<file path="src/rtl/scc_pkg.sv">
// Shared types and constants for the SCC memory/writeback stage: memory-op
// encoding, stage FSM encoding, flag bit positions and default widths.
package scc_pkg;

  localparam int SCC_DATA_W = 16;
  localparam int SCC_REG_AW = 3;

  typedef enum logic [1:0] {
    MEM_NONE  = 2'b00,
    MEM_LOAD  = 2'b01,
    MEM_STORE = 2'b10,
    MEM_RSVD  = 2'b11
  } mem_op_t;

  typedef enum logic [1:0] {
    WB_IDLE   = 2'd0,
    WB_ACCESS = 2'd1,
    WB_COMMIT = 2'd2
  } wb_state_t;

  // Bit positions inside the {N,Z,C,V} flags word.
  localparam int FLAG_N = 3;
  localparam int FLAG_Z = 2;
  localparam int FLAG_C = 1;
  localparam int FLAG_V = 0;

  // The reserved encoding is treated like "none": only load/store touch memory.
  function automatic logic is_mem_access(input logic [1:0] op);
    return (op == MEM_LOAD) || (op == MEM_STORE);
  endfunction

endpackage

</file>
<file path="src/rtl/mem_wb_stage_if.sv">
// Memory request/acknowledge port of the SCC memory/writeback stage.
// The stage is the master; the memory system is the slave.
interface mem_wb_stage_if #(
  parameter int DATA_W = 16
) ();
  // Handshake: the master raises mem_req with mem_we/mem_addr/mem_wdata and
  // holds all four stable until it samples mem_ack high on a rising edge;
  // mem_rdata is only meaningful in that same cycle, and mem_req drops the
  // cycle after the ack.
  logic              mem_req;
  logic              mem_we;
  logic [DATA_W-1:0] mem_addr;
  logic [DATA_W-1:0] mem_wdata;
  logic [DATA_W-1:0] mem_rdata;
  logic              mem_ack;

  modport master (
    output mem_req, mem_we, mem_addr, mem_wdata,
    input  mem_rdata, mem_ack
  );

  modport slave (
    input  mem_req, mem_we, mem_addr, mem_wdata,
    output mem_rdata, mem_ack
  );
endinterface

</file>
<file path="src/rtl/scc_reg_file.sv">
// 2**REG_AW x DATA_W register file: two combinational read ports, one
// synchronous write port. Define WB_BYPASS_EN to forward same-cycle writes.
module scc_reg_file
  import scc_pkg::*;
#(
  parameter int DATA_W = SCC_DATA_W,
  parameter int REG_AW = SCC_REG_AW
) (
  input  logic              clk,
  input  logic              rst,
  input  logic              we,
  input  logic [REG_AW-1:0] wr_addr,
  input  logic [DATA_W-1:0] wr_data,
  input  logic [REG_AW-1:0] rd_addr_a,
  input  logic [REG_AW-1:0] rd_addr_b,
  output logic [DATA_W-1:0] rd_data_a,
  output logic [DATA_W-1:0] rd_data_b
);

  localparam int DEPTH = 1 << REG_AW;

  logic [DATA_W-1:0] regs [DEPTH];

  always_ff @(posedge clk) begin
    if (rst) begin
      for (int i = 0; i < DEPTH; i++) begin
        regs[i] <= '0;
      end
    end else if (we) begin
      regs[wr_addr] <= wr_data;
    end
  end

`ifdef WB_BYPASS_EN
  // A read of the register being committed sees the incoming value.
  always_comb begin
    rd_data_a = regs[rd_addr_a];
    rd_data_b = regs[rd_addr_b];
    if (we && (wr_addr == rd_addr_a)) rd_data_a = wr_data;
    if (we && (wr_addr == rd_addr_b)) rd_data_b = wr_data;
  end
`else
  always_comb begin
    rd_data_a = regs[rd_addr_a];
    rd_data_b = regs[rd_addr_b];
  end
`endif

endmodule

</file>
<file path="src/rtl/mem_wb_stage.sv">
// SCC memory-access and writeback stage: optional load/store over a req/ack
// port, then commit to the register file and flags. Optional: WB_BYPASS_EN.
module mem_wb_stage
  import scc_pkg::*;
#(
  parameter int DATA_W = SCC_DATA_W,
  parameter int REG_AW = SCC_REG_AW
) (
  input  logic              clk,
  input  logic              rst,
  // Execute -> stage: an instruction transfers on a rising edge where
  // ex_valid and ex_ready are both high; ex_ready does not depend on ex_valid.
  input  logic              ex_valid,
  output logic              ex_ready,
  input  logic [DATA_W-1:0] ex_result,
  input  logic [REG_AW-1:0] ex_dest_reg,
  input  logic              ex_wr_en,
  input  logic [3:0]        ex_flags,
  input  logic              ex_flags_en,
  input  logic [1:0]        ex_mem_op,
  input  logic [DATA_W-1:0] ex_addr,
  input  logic [DATA_W-1:0] ex_store_data,
  mem_wb_stage_if.master    mem,
  input  logic [REG_AW-1:0] rd_addr_a,
  input  logic [REG_AW-1:0] rd_addr_b,
  output logic [DATA_W-1:0] rd_data_a,
  output logic [DATA_W-1:0] rd_data_b,
  output logic [3:0]        flags,
  output logic [15:0]       retire_count,
  output logic [1:0]        state
);

  localparam logic [1:0] IDLE   = 2'(WB_IDLE);
  localparam logic [1:0] ACCESS = 2'(WB_ACCESS);
  localparam logic [1:0] COMMIT = 2'(WB_COMMIT);

  logic              accept;
  logic              commit;
  logic              lat_is_load;
  logic              lat_is_store;
  logic              reg_we;
  logic              flags_we;
  logic [3:0]        flags_q;

  logic [DATA_W-1:0] lat_result;
  logic [REG_AW-1:0] lat_dest;
  logic              lat_wr_en;
  logic [3:0]        lat_flags;
  logic              lat_flags_en;
  logic [1:0]        lat_mem_op;

  assign ex_ready     = (state != ACCESS);
  assign accept       = ex_valid & ex_ready;
  assign commit       = (state == COMMIT);
  assign lat_is_load  = (lat_mem_op == MEM_LOAD);
  assign lat_is_store = (lat_mem_op == MEM_STORE);
  assign reg_we       = commit & lat_wr_en & ~lat_is_store;
  assign flags_we     = commit & lat_flags_en & ~lat_is_load;

  always_ff @(posedge clk) begin
    if (rst) begin
      state         <= IDLE;
      mem.mem_req   <= 1'b0;
      mem.mem_we    <= 1'b0;
      mem.mem_addr  <= '0;
      mem.mem_wdata <= '0;
      flags_q       <= '0;
      retire_count  <= '0;
      lat_result    <= '0;
      lat_dest      <= '0;
      lat_wr_en     <= 1'b0;
      lat_flags     <= '0;
      lat_flags_en  <= 1'b0;
      lat_mem_op    <= '0;
    end else begin
      if (flags_we) flags_q <= lat_flags;
      if (commit)   retire_count <= retire_count + 16'd1;

      case (state)
        ACCESS: begin
          if (mem.mem_ack) begin
            mem.mem_req <= 1'b0;
            if (lat_is_load) lat_result <= mem.mem_rdata;
            state <= COMMIT;
          end
        end
        default: begin
          // IDLE and COMMIT both accept; in COMMIT the retiring instruction's
          // fields are consumed this edge, so overwriting them is safe.
          if (accept) begin
            lat_result   <= ex_result;
            lat_dest     <= ex_dest_reg;
            lat_wr_en    <= ex_wr_en;
            lat_flags    <= ex_flags;
            lat_flags_en <= ex_flags_en;
            lat_mem_op   <= ex_mem_op;
            if (is_mem_access(ex_mem_op)) begin
              state         <= ACCESS;
              mem.mem_req   <= 1'b1;
              mem.mem_we    <= (ex_mem_op == MEM_STORE);
              mem.mem_addr  <= ex_addr;
              mem.mem_wdata <= ex_store_data;
            end else begin
              state <= COMMIT;
            end
          end else begin
            state <= IDLE;
          end
        end
      endcase
    end
  end

`ifdef WB_BYPASS_EN
  assign flags = flags_we ? lat_flags : flags_q;
`else
  assign flags = flags_q;
`endif

  scc_reg_file #(
    .DATA_W (DATA_W),
    .REG_AW (REG_AW)
  ) u_reg_file (
    .clk       (clk),
    .rst       (rst),
    .we        (reg_we),
    .wr_addr   (lat_dest),
    .wr_data   (lat_result),
    .rd_addr_a (rd_addr_a),
    .rd_addr_b (rd_addr_b),
    .rd_data_a (rd_data_a),
    .rd_data_b (rd_data_b)
  );

endmodule

</file>
<file path="src/flat_wrapper.sv">
// flat-port wrapper written by rule: the top's interface ports become plain ports
module mem_wb_stage_flat import scc_pkg::*;
#(
  parameter int DATA_W = SCC_DATA_W,
  parameter int REG_AW = SCC_REG_AW
)
  (clk, rst, ex_valid, ex_ready, ex_result, ex_dest_reg, ex_wr_en, ex_flags, ex_flags_en, ex_mem_op, ex_addr, ex_store_data, rd_addr_a, rd_addr_b, rd_data_a, rd_data_b, flags, retire_count, state, mem_mem_req, mem_mem_we, mem_mem_addr, mem_mem_wdata, mem_mem_rdata, mem_mem_ack);
  mem_wb_stage_if #(.DATA_W(DATA_W)) mem_i ();
  input  logic clk;
  input  logic rst;
  input  logic ex_valid;
  output logic ex_ready;
  input  logic [DATA_W-1:0] ex_result;
  input  logic [REG_AW-1:0] ex_dest_reg;
  input  logic ex_wr_en;
  input  logic [3:0] ex_flags;
  input  logic ex_flags_en;
  input  logic [1:0] ex_mem_op;
  input  logic [DATA_W-1:0] ex_addr;
  input  logic [DATA_W-1:0] ex_store_data;
  input  logic [REG_AW-1:0] rd_addr_a;
  input  logic [REG_AW-1:0] rd_addr_b;
  output logic [DATA_W-1:0] rd_data_a;
  output logic [DATA_W-1:0] rd_data_b;
  output logic [3:0] flags;
  output logic [15:0] retire_count;
  output logic [1:0] state;
  output wire logic [$bits(mem_i.mem_req)-1:0] mem_mem_req;
  output wire logic [$bits(mem_i.mem_we)-1:0] mem_mem_we;
  output wire logic [$bits(mem_i.mem_addr)-1:0] mem_mem_addr;
  output wire logic [$bits(mem_i.mem_wdata)-1:0] mem_mem_wdata;
  input wire logic [$bits(mem_i.mem_rdata)-1:0] mem_mem_rdata;
  input wire logic [$bits(mem_i.mem_ack)-1:0] mem_mem_ack;
  assign mem_mem_req = mem_i.mem_req;
  assign mem_mem_we = mem_i.mem_we;
  assign mem_mem_addr = mem_i.mem_addr;
  assign mem_mem_wdata = mem_i.mem_wdata;
  assign mem_i.mem_rdata = mem_mem_rdata;
  assign mem_i.mem_ack = mem_mem_ack;
  mem_wb_stage #(.DATA_W(DATA_W), .REG_AW(REG_AW)) u_core (.clk(clk), .rst(rst), .ex_valid(ex_valid), .ex_ready(ex_ready), .ex_result(ex_result), .ex_dest_reg(ex_dest_reg), .ex_wr_en(ex_wr_en), .ex_flags(ex_flags), .ex_flags_en(ex_flags_en), .ex_mem_op(ex_mem_op), .ex_addr(ex_addr), .ex_store_data(ex_store_data), .mem(mem_i), .rd_addr_a(rd_addr_a), .rd_addr_b(rd_addr_b), .rd_data_a(rd_data_a), .rd_data_b(rd_data_b), .flags(flags), .retire_count(retire_count), .state(state));
endmodule
</file>
<file path="config.mk">
export PLATFORM = ihp-sg13g2
export DESIGN_NAME = mem_wb_stage_flat
export DESIGN_NICKNAME = d
export VERILOG_FILES = /design/src/rtl/scc_pkg.sv /design/src/rtl/mem_wb_stage_if.sv /design/src/rtl/scc_reg_file.sv /design/src/rtl/mem_wb_stage.sv /design/src/flat_wrapper.sv
export SDC_FILE = /design/constraint.sdc
export NUM_CORES = 1
export LEC_CHECK = 0
export ABC_AREA = 1
export ABC_CLOCK_PERIOD_IN_PS = 1400
export BUFFER_PORTS_ARGS = -buffer_cell sg13g2_buf_2
export CAP_MARGIN = 5
export CORE_UTILIZATION = 53
export CTS_BUF_LIST = sg13g2_buf_4
export DETAILED_ROUTE_END_ITERATION = 8
export GPL_ROUTABILITY_DRIVEN = 1
export PLACE_DENSITY = 0.85
export SETUP_SLACK_MARGIN = 0.5
export SLEW_MARGIN = 40
export SYNTH_ARGS = -nofsm -noshare
export SYNTH_HDL_FRONTEND = slang
export SYNTH_SLANG_ARGS = --single-unit
</file>
<file path="constraint.sdc">
create_clock -name clk -period 1.4 [get_ports clk]
set_input_delay 0.28 -clock clk [delete_from_list [all_inputs] [get_ports clk]]
set_output_delay 0.28 -clock clk [all_outputs]
set_load 0.005 [all_outputs]
</file>
* Yosys cells after proc, flatten, opt, wreduce, memory -nomap -nowiden *
Memory sizes are Yosys's and may differ from the RTL's.
Cells that the tools add are included.

storage, ports and cells
  register bits after elaboration = 83
  RAM bits = 128
  input bits = 85
  output and inout port bits = 89
  logic and storage cells = 60
  memories kept = 1

operators by class
  $add $sub $neg = 1
  equality and inequality tests = 9
  mux-type cells = 20
  bitwise logic cells = 8
  reductions and logical operators = 8

memory list
  name                    words  bits a word  read ports  clocked after Yosys merged registers in  write ports  line                RTL
  u_core.u_reg_file.regs  8      16           2           0                                        8            scc_reg_file.sv:22  logic [DATA_W-1:0] regs [DEPTH];

operators with widths
  operator                                                                count
  16-bit two-way mux                                                      5
  16-bit by 1-bit adder with 16-bit output (second input constant)        1
  16-bit OR reduction                                                     1
  1-bit two-way mux                                                       10
  3-bit AND reduction                                                     3
  2-bit two-way mux                                                       4
  2-bit by 1-bit equality test with 1-bit output (second input constant)  3
  2-bit equality test (second input constant)                             3
  1-bit AND                                                               5
  2-bit by 1-bit != test with 1-bit output (second input constant)        2
  2-bit nonzero test                                                      2
  3-bit two-way mux                                                       1
  1-bit inverter                                                          3
  2-bit != test (second input constant)                                   1
  2-bit AND reduction                                                     1
  1-bit logical OR                                                        1

* Longest topological paths before layout *
  depth in word-level cells = 8
  mapped depth = 11
  depth with buffers taken out = 11

* Cells and area by module *
A second synthesis with hierarchy kept.

unflattened totals
  cells, all modules = 1741
  area total of the unflattened synthesis = 23333.2 µm²

modules (own cells, without submodules)
  module        times used  cells each  area each (µm²)  seq. area each (µm²)
  scc_reg_file  1           1335        16636.2          6270.6
  mem_wb_stage  1           406         6697.0           4066.1

* Worst setup path after synthesis *
OpenSTA, ideal clock, no wires.

  path type = flip-flop to flip-flop
  start = register u_core.state[0]
  end = register u_core.retire_count[15]
  setup time = 120 ps
  arrival = 1236 ps
  data required time = 1280 ps
  path slack = 44 ps
  stages on the path, launching flop included = 11
  buffers on the path = 0
  period minus slack after synthesis = 1356 ps
  cell sequence = dfrbpq_1 inv_4 nand2_2 nor2_2 nand4_1 nor3_2 nand4_1 nor3_2 nand3_1 nand2b_2 nor2b_2

on the way
  cells in the longest elaborated chain, start to end = 1

RTL lines
  element                   line                RTL
  start: declaration        mem_wb_stage.sv:30  output logic [1:0] state
  start signal: assignment  mem_wb_stage.sv:62  state <= IDLE;
  start signal: assignment  mem_wb_stage.sv:84  state <= COMMIT;
  start signal: assignment  mem_wb_stage.sv:98  state <= ACCESS;
  2-bit equality test       mem_wb_stage.sv:54  assign commit = (state == COMMIT);
  end signal: assignment    mem_wb_stage.sv:77  if (commit) retire_count <= retire_count + 16'd1;
  end: declaration          mem_wb_stage.sv:29  output logic [15:0] retire_count,

Every way passes these cells.
A chain may end at the register's enable or synchronous reset.

* Final worst setup path *
  start = register u_core.retire_count[0]
  end = register u_core.retire_count[15]

on the way
  cells in the longest elaborated chain, start to end = 1

RTL lines
  element                                   line
  16-bit by 1-bit adder with 16-bit output  mem_wb_stage.sv:77

Every way passes these cells.

==> results.yml <==
status:
  run_status: "finished, violations left"
  failing_checks: "negative setup slack"
global_route:
  grtUsageTotal: 0.139
  grt_first_pass_wirelength_um: 83400
  grt_pass1_vias: 11700
  global_route.overflow_total: 0
  pin_count_of_the_biggest_net_entering_global_routing: 9
  antenna_found_initial: 0
finish:
  drive_gt1_frac: 0.405
  finalNetCount: 2076
  area.growth.synth_to_final_pct: 47.7
  antenna_cells: 0
  mostFrequentLayoutCells: "sg13g2_o21ai_1 (289), sg13g2_tiehi (211), sg13g2_buf_2 (208)"
  layout.cells.most_common: "sg13g2_o21ai_1"
placed_design:
  post-place-ws_ps: -57.7
  place_congestion: 0.601
  buffers_on_ports: 173
  place_hpwl_um: 36100
yosys:
  post_synth_main_area_contributors: "sg13g2_dfrbpq_1 (53%), sg13g2_o21ai_1 (14%), sg13g2_a21oi_1 (8.4%)"
  syn_area_sq_um: 19400
  post-synth-top-area-fraction: 0.533
  netlist_instances: 1319
  synth_simple_gate_area_frac: 0.133
  synth_sequential_area_ratio: 0.533
  synth-compound-area-share: 0.255
  yosys-mux-area-fraction: 0
  synthDominantAreaCellType: "sg13g2_dfrbpq_1"
  synth-warning-count: 1
  flops_latches_synth: 211
  synthDistinctLibCells: 22
  synth.avg_cell_area_sq_um: 14.7
  synthXorXnorAreaFrac: 0.000749
  main_combinational_cell_family_by_area_after_synthesis: "compound AO/OA/AOI/OAI gates"
worst_setup_path:
  crit_path_max_incr_delay_ps: 220
  critical_path.top_delay_family: "simple AND/OR/NAND/NOR gates"
  critPathMostFrequentCell: "sg13g2_nand4_1"
  critical_path.max_fanout: 4
  start_kind: "flip-flop"
  cp-end-kind: "flip-flop"
  path_buf_inv: 2
  crit_type: "reg2reg"
  crit_path_top_delay_cell: "sg13g2_dfrbpq_2"
  crit_arrival_ps: 1810
  worstPathCellList: "nand2_1 -> nor2_2 -> nand4_1 -> nor3_2 -> nand4_1 -> buf_1 -> nor3_2 -> buf_1 -> nand4_1 -> nand2_1 -> nor2b_2"
  crit_required_ps: 1680
clock_network:
  number_of_buffers_created_by_cts: 45
  clkLatencyLatePin_ps: 390
  ctsHtreeMaxLevel: 3
  cts.path.max_buffers: 3
  cts.sinks: 211
  root_buf_cell: "sg13g2_buf_4"
  cts.reportedPaths.clkPinSlew_ps: 50
  cts_tree: "built"
min_path:
  timing.hold.worst.class: "in2reg"
detailed_routing:
  drtPass1Iterations: 5
  detail-route-antenna-nets: 0
  drt_iter0_drc: 1452
  vias_per_cell: 6.48
  drcViolationCount: 0
  num_vias: 13100
  wire_length_after_detailed_routing_um: 64400
  route.detailed.wl_per_inst_um: 31.9
timing:
  period_minus_slack_ps: 1530
  timing.clock.skew_ps: 24.9
  setup_viol: 8
  report.final.slew_viol_count: 0
  hold_slack_ps: 108
  rsz_0062_raised_after_global_routing: "true"
  slew_headroom: 0.884
  max_slew.worst_pin.slew_ps: 290
  finalCritPeriodShare: 1.09
  layout_setup_ws_ps: -128
  maxClockFrequency_ghz: 0.655
  final_hold_viol_count: 0
  pins_over_their_fanout_limit: 0
pwr:
  max-vdd-ir-drop_mv: 16.5
  p_leak_uw: 0.750
  pwr_density_nw_per_um2: 458
die:
  core-area_sq_um: 36000
  taps: 0
  initial_core_utilization: 0.538
  die_height_um: 226
  placement_rows: 50
  floorplan.die_area_sq_um: 51200
  io-pin-count: 174
  die_width_um: 226
job:
  maxCapViolations: 0
## final cells by class
class | instances | area (sq um)
inverter | 153 | 1020
sequential | 211 | 10500
multi-input combinational | 861 | 8540
clock buffer | 49 | 711
clock inverter | 23 | 151
tie | 211 | 1530
timing repair buffer | 508 | 6150
fill | 1166 | 7370
## repair_timing
action	CTS	global route
setup buffers	86	57
setup endpoints to repair	295	298
pin swaps	115	106
hold buffers	0	0
hold endpoints to repair	0	0
gates resized for setup	401	211
## path summary, 6_finish.rpt
kind / start / to / slack [ps] / depth (start not counted)
min reg2reg: u_core.u_reg_file.regs[4][2] / u_core.u_reg_file.regs[4][2] / 290 / 2
max: u_core.retire_count[0] / u_core.retire_count[15] / -130 / 11
max reg2reg: u_core.retire_count[0] / u_core.retire_count[15] / -130 / 11
min: ex_addr[6] / u_core.mem.mem_addr[6] / 110 / 3
## synthesized netlist by cell type
cell,number
sg13g2_a21oi_1,179
sg13g2_a22oi_1,64
sg13g2_buf_1,93
sg13g2_dfrbpq_1,211
sg13g2_inv_1,152
sg13g2_inv_4,1
sg13g2_nand2_1,210
sg13g2_nand2_2,2
sg13g2_nand2b_1,34
sg13g2_nand2b_2,1
sg13g2_nand3_1,2
sg13g2_nand4_1,3
sg13g2_nor2_1,30
sg13g2_nor2_2,2
sg13g2_nor2b_1,25
sg13g2_nor2b_2,1
sg13g2_nor3_1,15
sg13g2_nor3_2,2
sg13g2_o21ai_1,289
sg13g2_or2_1,1
sg13g2_tiehi,1
sg13g2_xor2_1,1
## worst reg2reg max path, stage delays in order (launching register included)
cell and delay [ps]:
sg13g2_dfrbpq_2 220, sg13g2_nand2_1 90, sg13g2_nor2_2 80, sg13g2_nand4_1 170
sg13g2_nor3_2 140, sg13g2_nand4_1 160, sg13g2_buf_1 120, sg13g2_nor3_2 110
sg13g2_buf_1 110, sg13g2_nand4_1 110, sg13g2_nand2_1 80, sg13g2_nor2b_2 40
## state kept, by name, indices dropped and copies added, names as in the netlist, 3 cells and up
signal and flops:
u_core.lat_flags 4, u_core.mem.mem_addr 16, u_core.lat_dest 3, u_core.retire_count 16, u_core.flags 4, u_core.mem.mem_wdata 16, u_core.u_reg_file.regs 128, u_core.lat_result 16
## stage by stage
step / total power [uW] / cells / utilization / setup TNS [ps] / area [sq um]
2_1_floorplan: 9180 / 1529 / - / 0 / 22000
3_3_place_gp: 9540 / 1800 / 0.663 / 0 / 23900
3_5_place_dp: 9580 / 1801 / 0.663 / -147 / 23900
4_1_cts: 12600 / 1959 / 0.756 / -30.7 / 27200
5_1_grt: 13400 / 2016 / 0.795 / -2040 / 28600
6_report: 13100 / 2016 / 0.795 / -568 / 28600
## cells by family after synthesis
kind of cell           Yosys count
XOR/XNOR                         1
buffers and inverters          246
other                            1
flip-flops                     211
AO/OA/AOI/OAI                  532
AND/OR/NAND/NOR                328
## metal layers
| layer | vias to the layer above | part of all wire | wire length [um] | track usage |
|---|---|---|---|---|
| Metal1 | 5766 | - | - | - |
| Metal2 | 6154 | 0.47 | 30400 | 0.349 |
| Metal3 | 1118 | 0.40 | 25700 | 0.210 |
| Metal4 | 23 | 0.13 | 8080 | 0.0128 |
| Metal5 | - | 0.0039 | 248 | 0 |
## where the power goes
group	switching (uW)	internal, uW
logic	900	727
clock network	1690	1360
registers	85.3	8340
total	2680	10400
No activity file was read; power rests on OpenSTA's default activity.
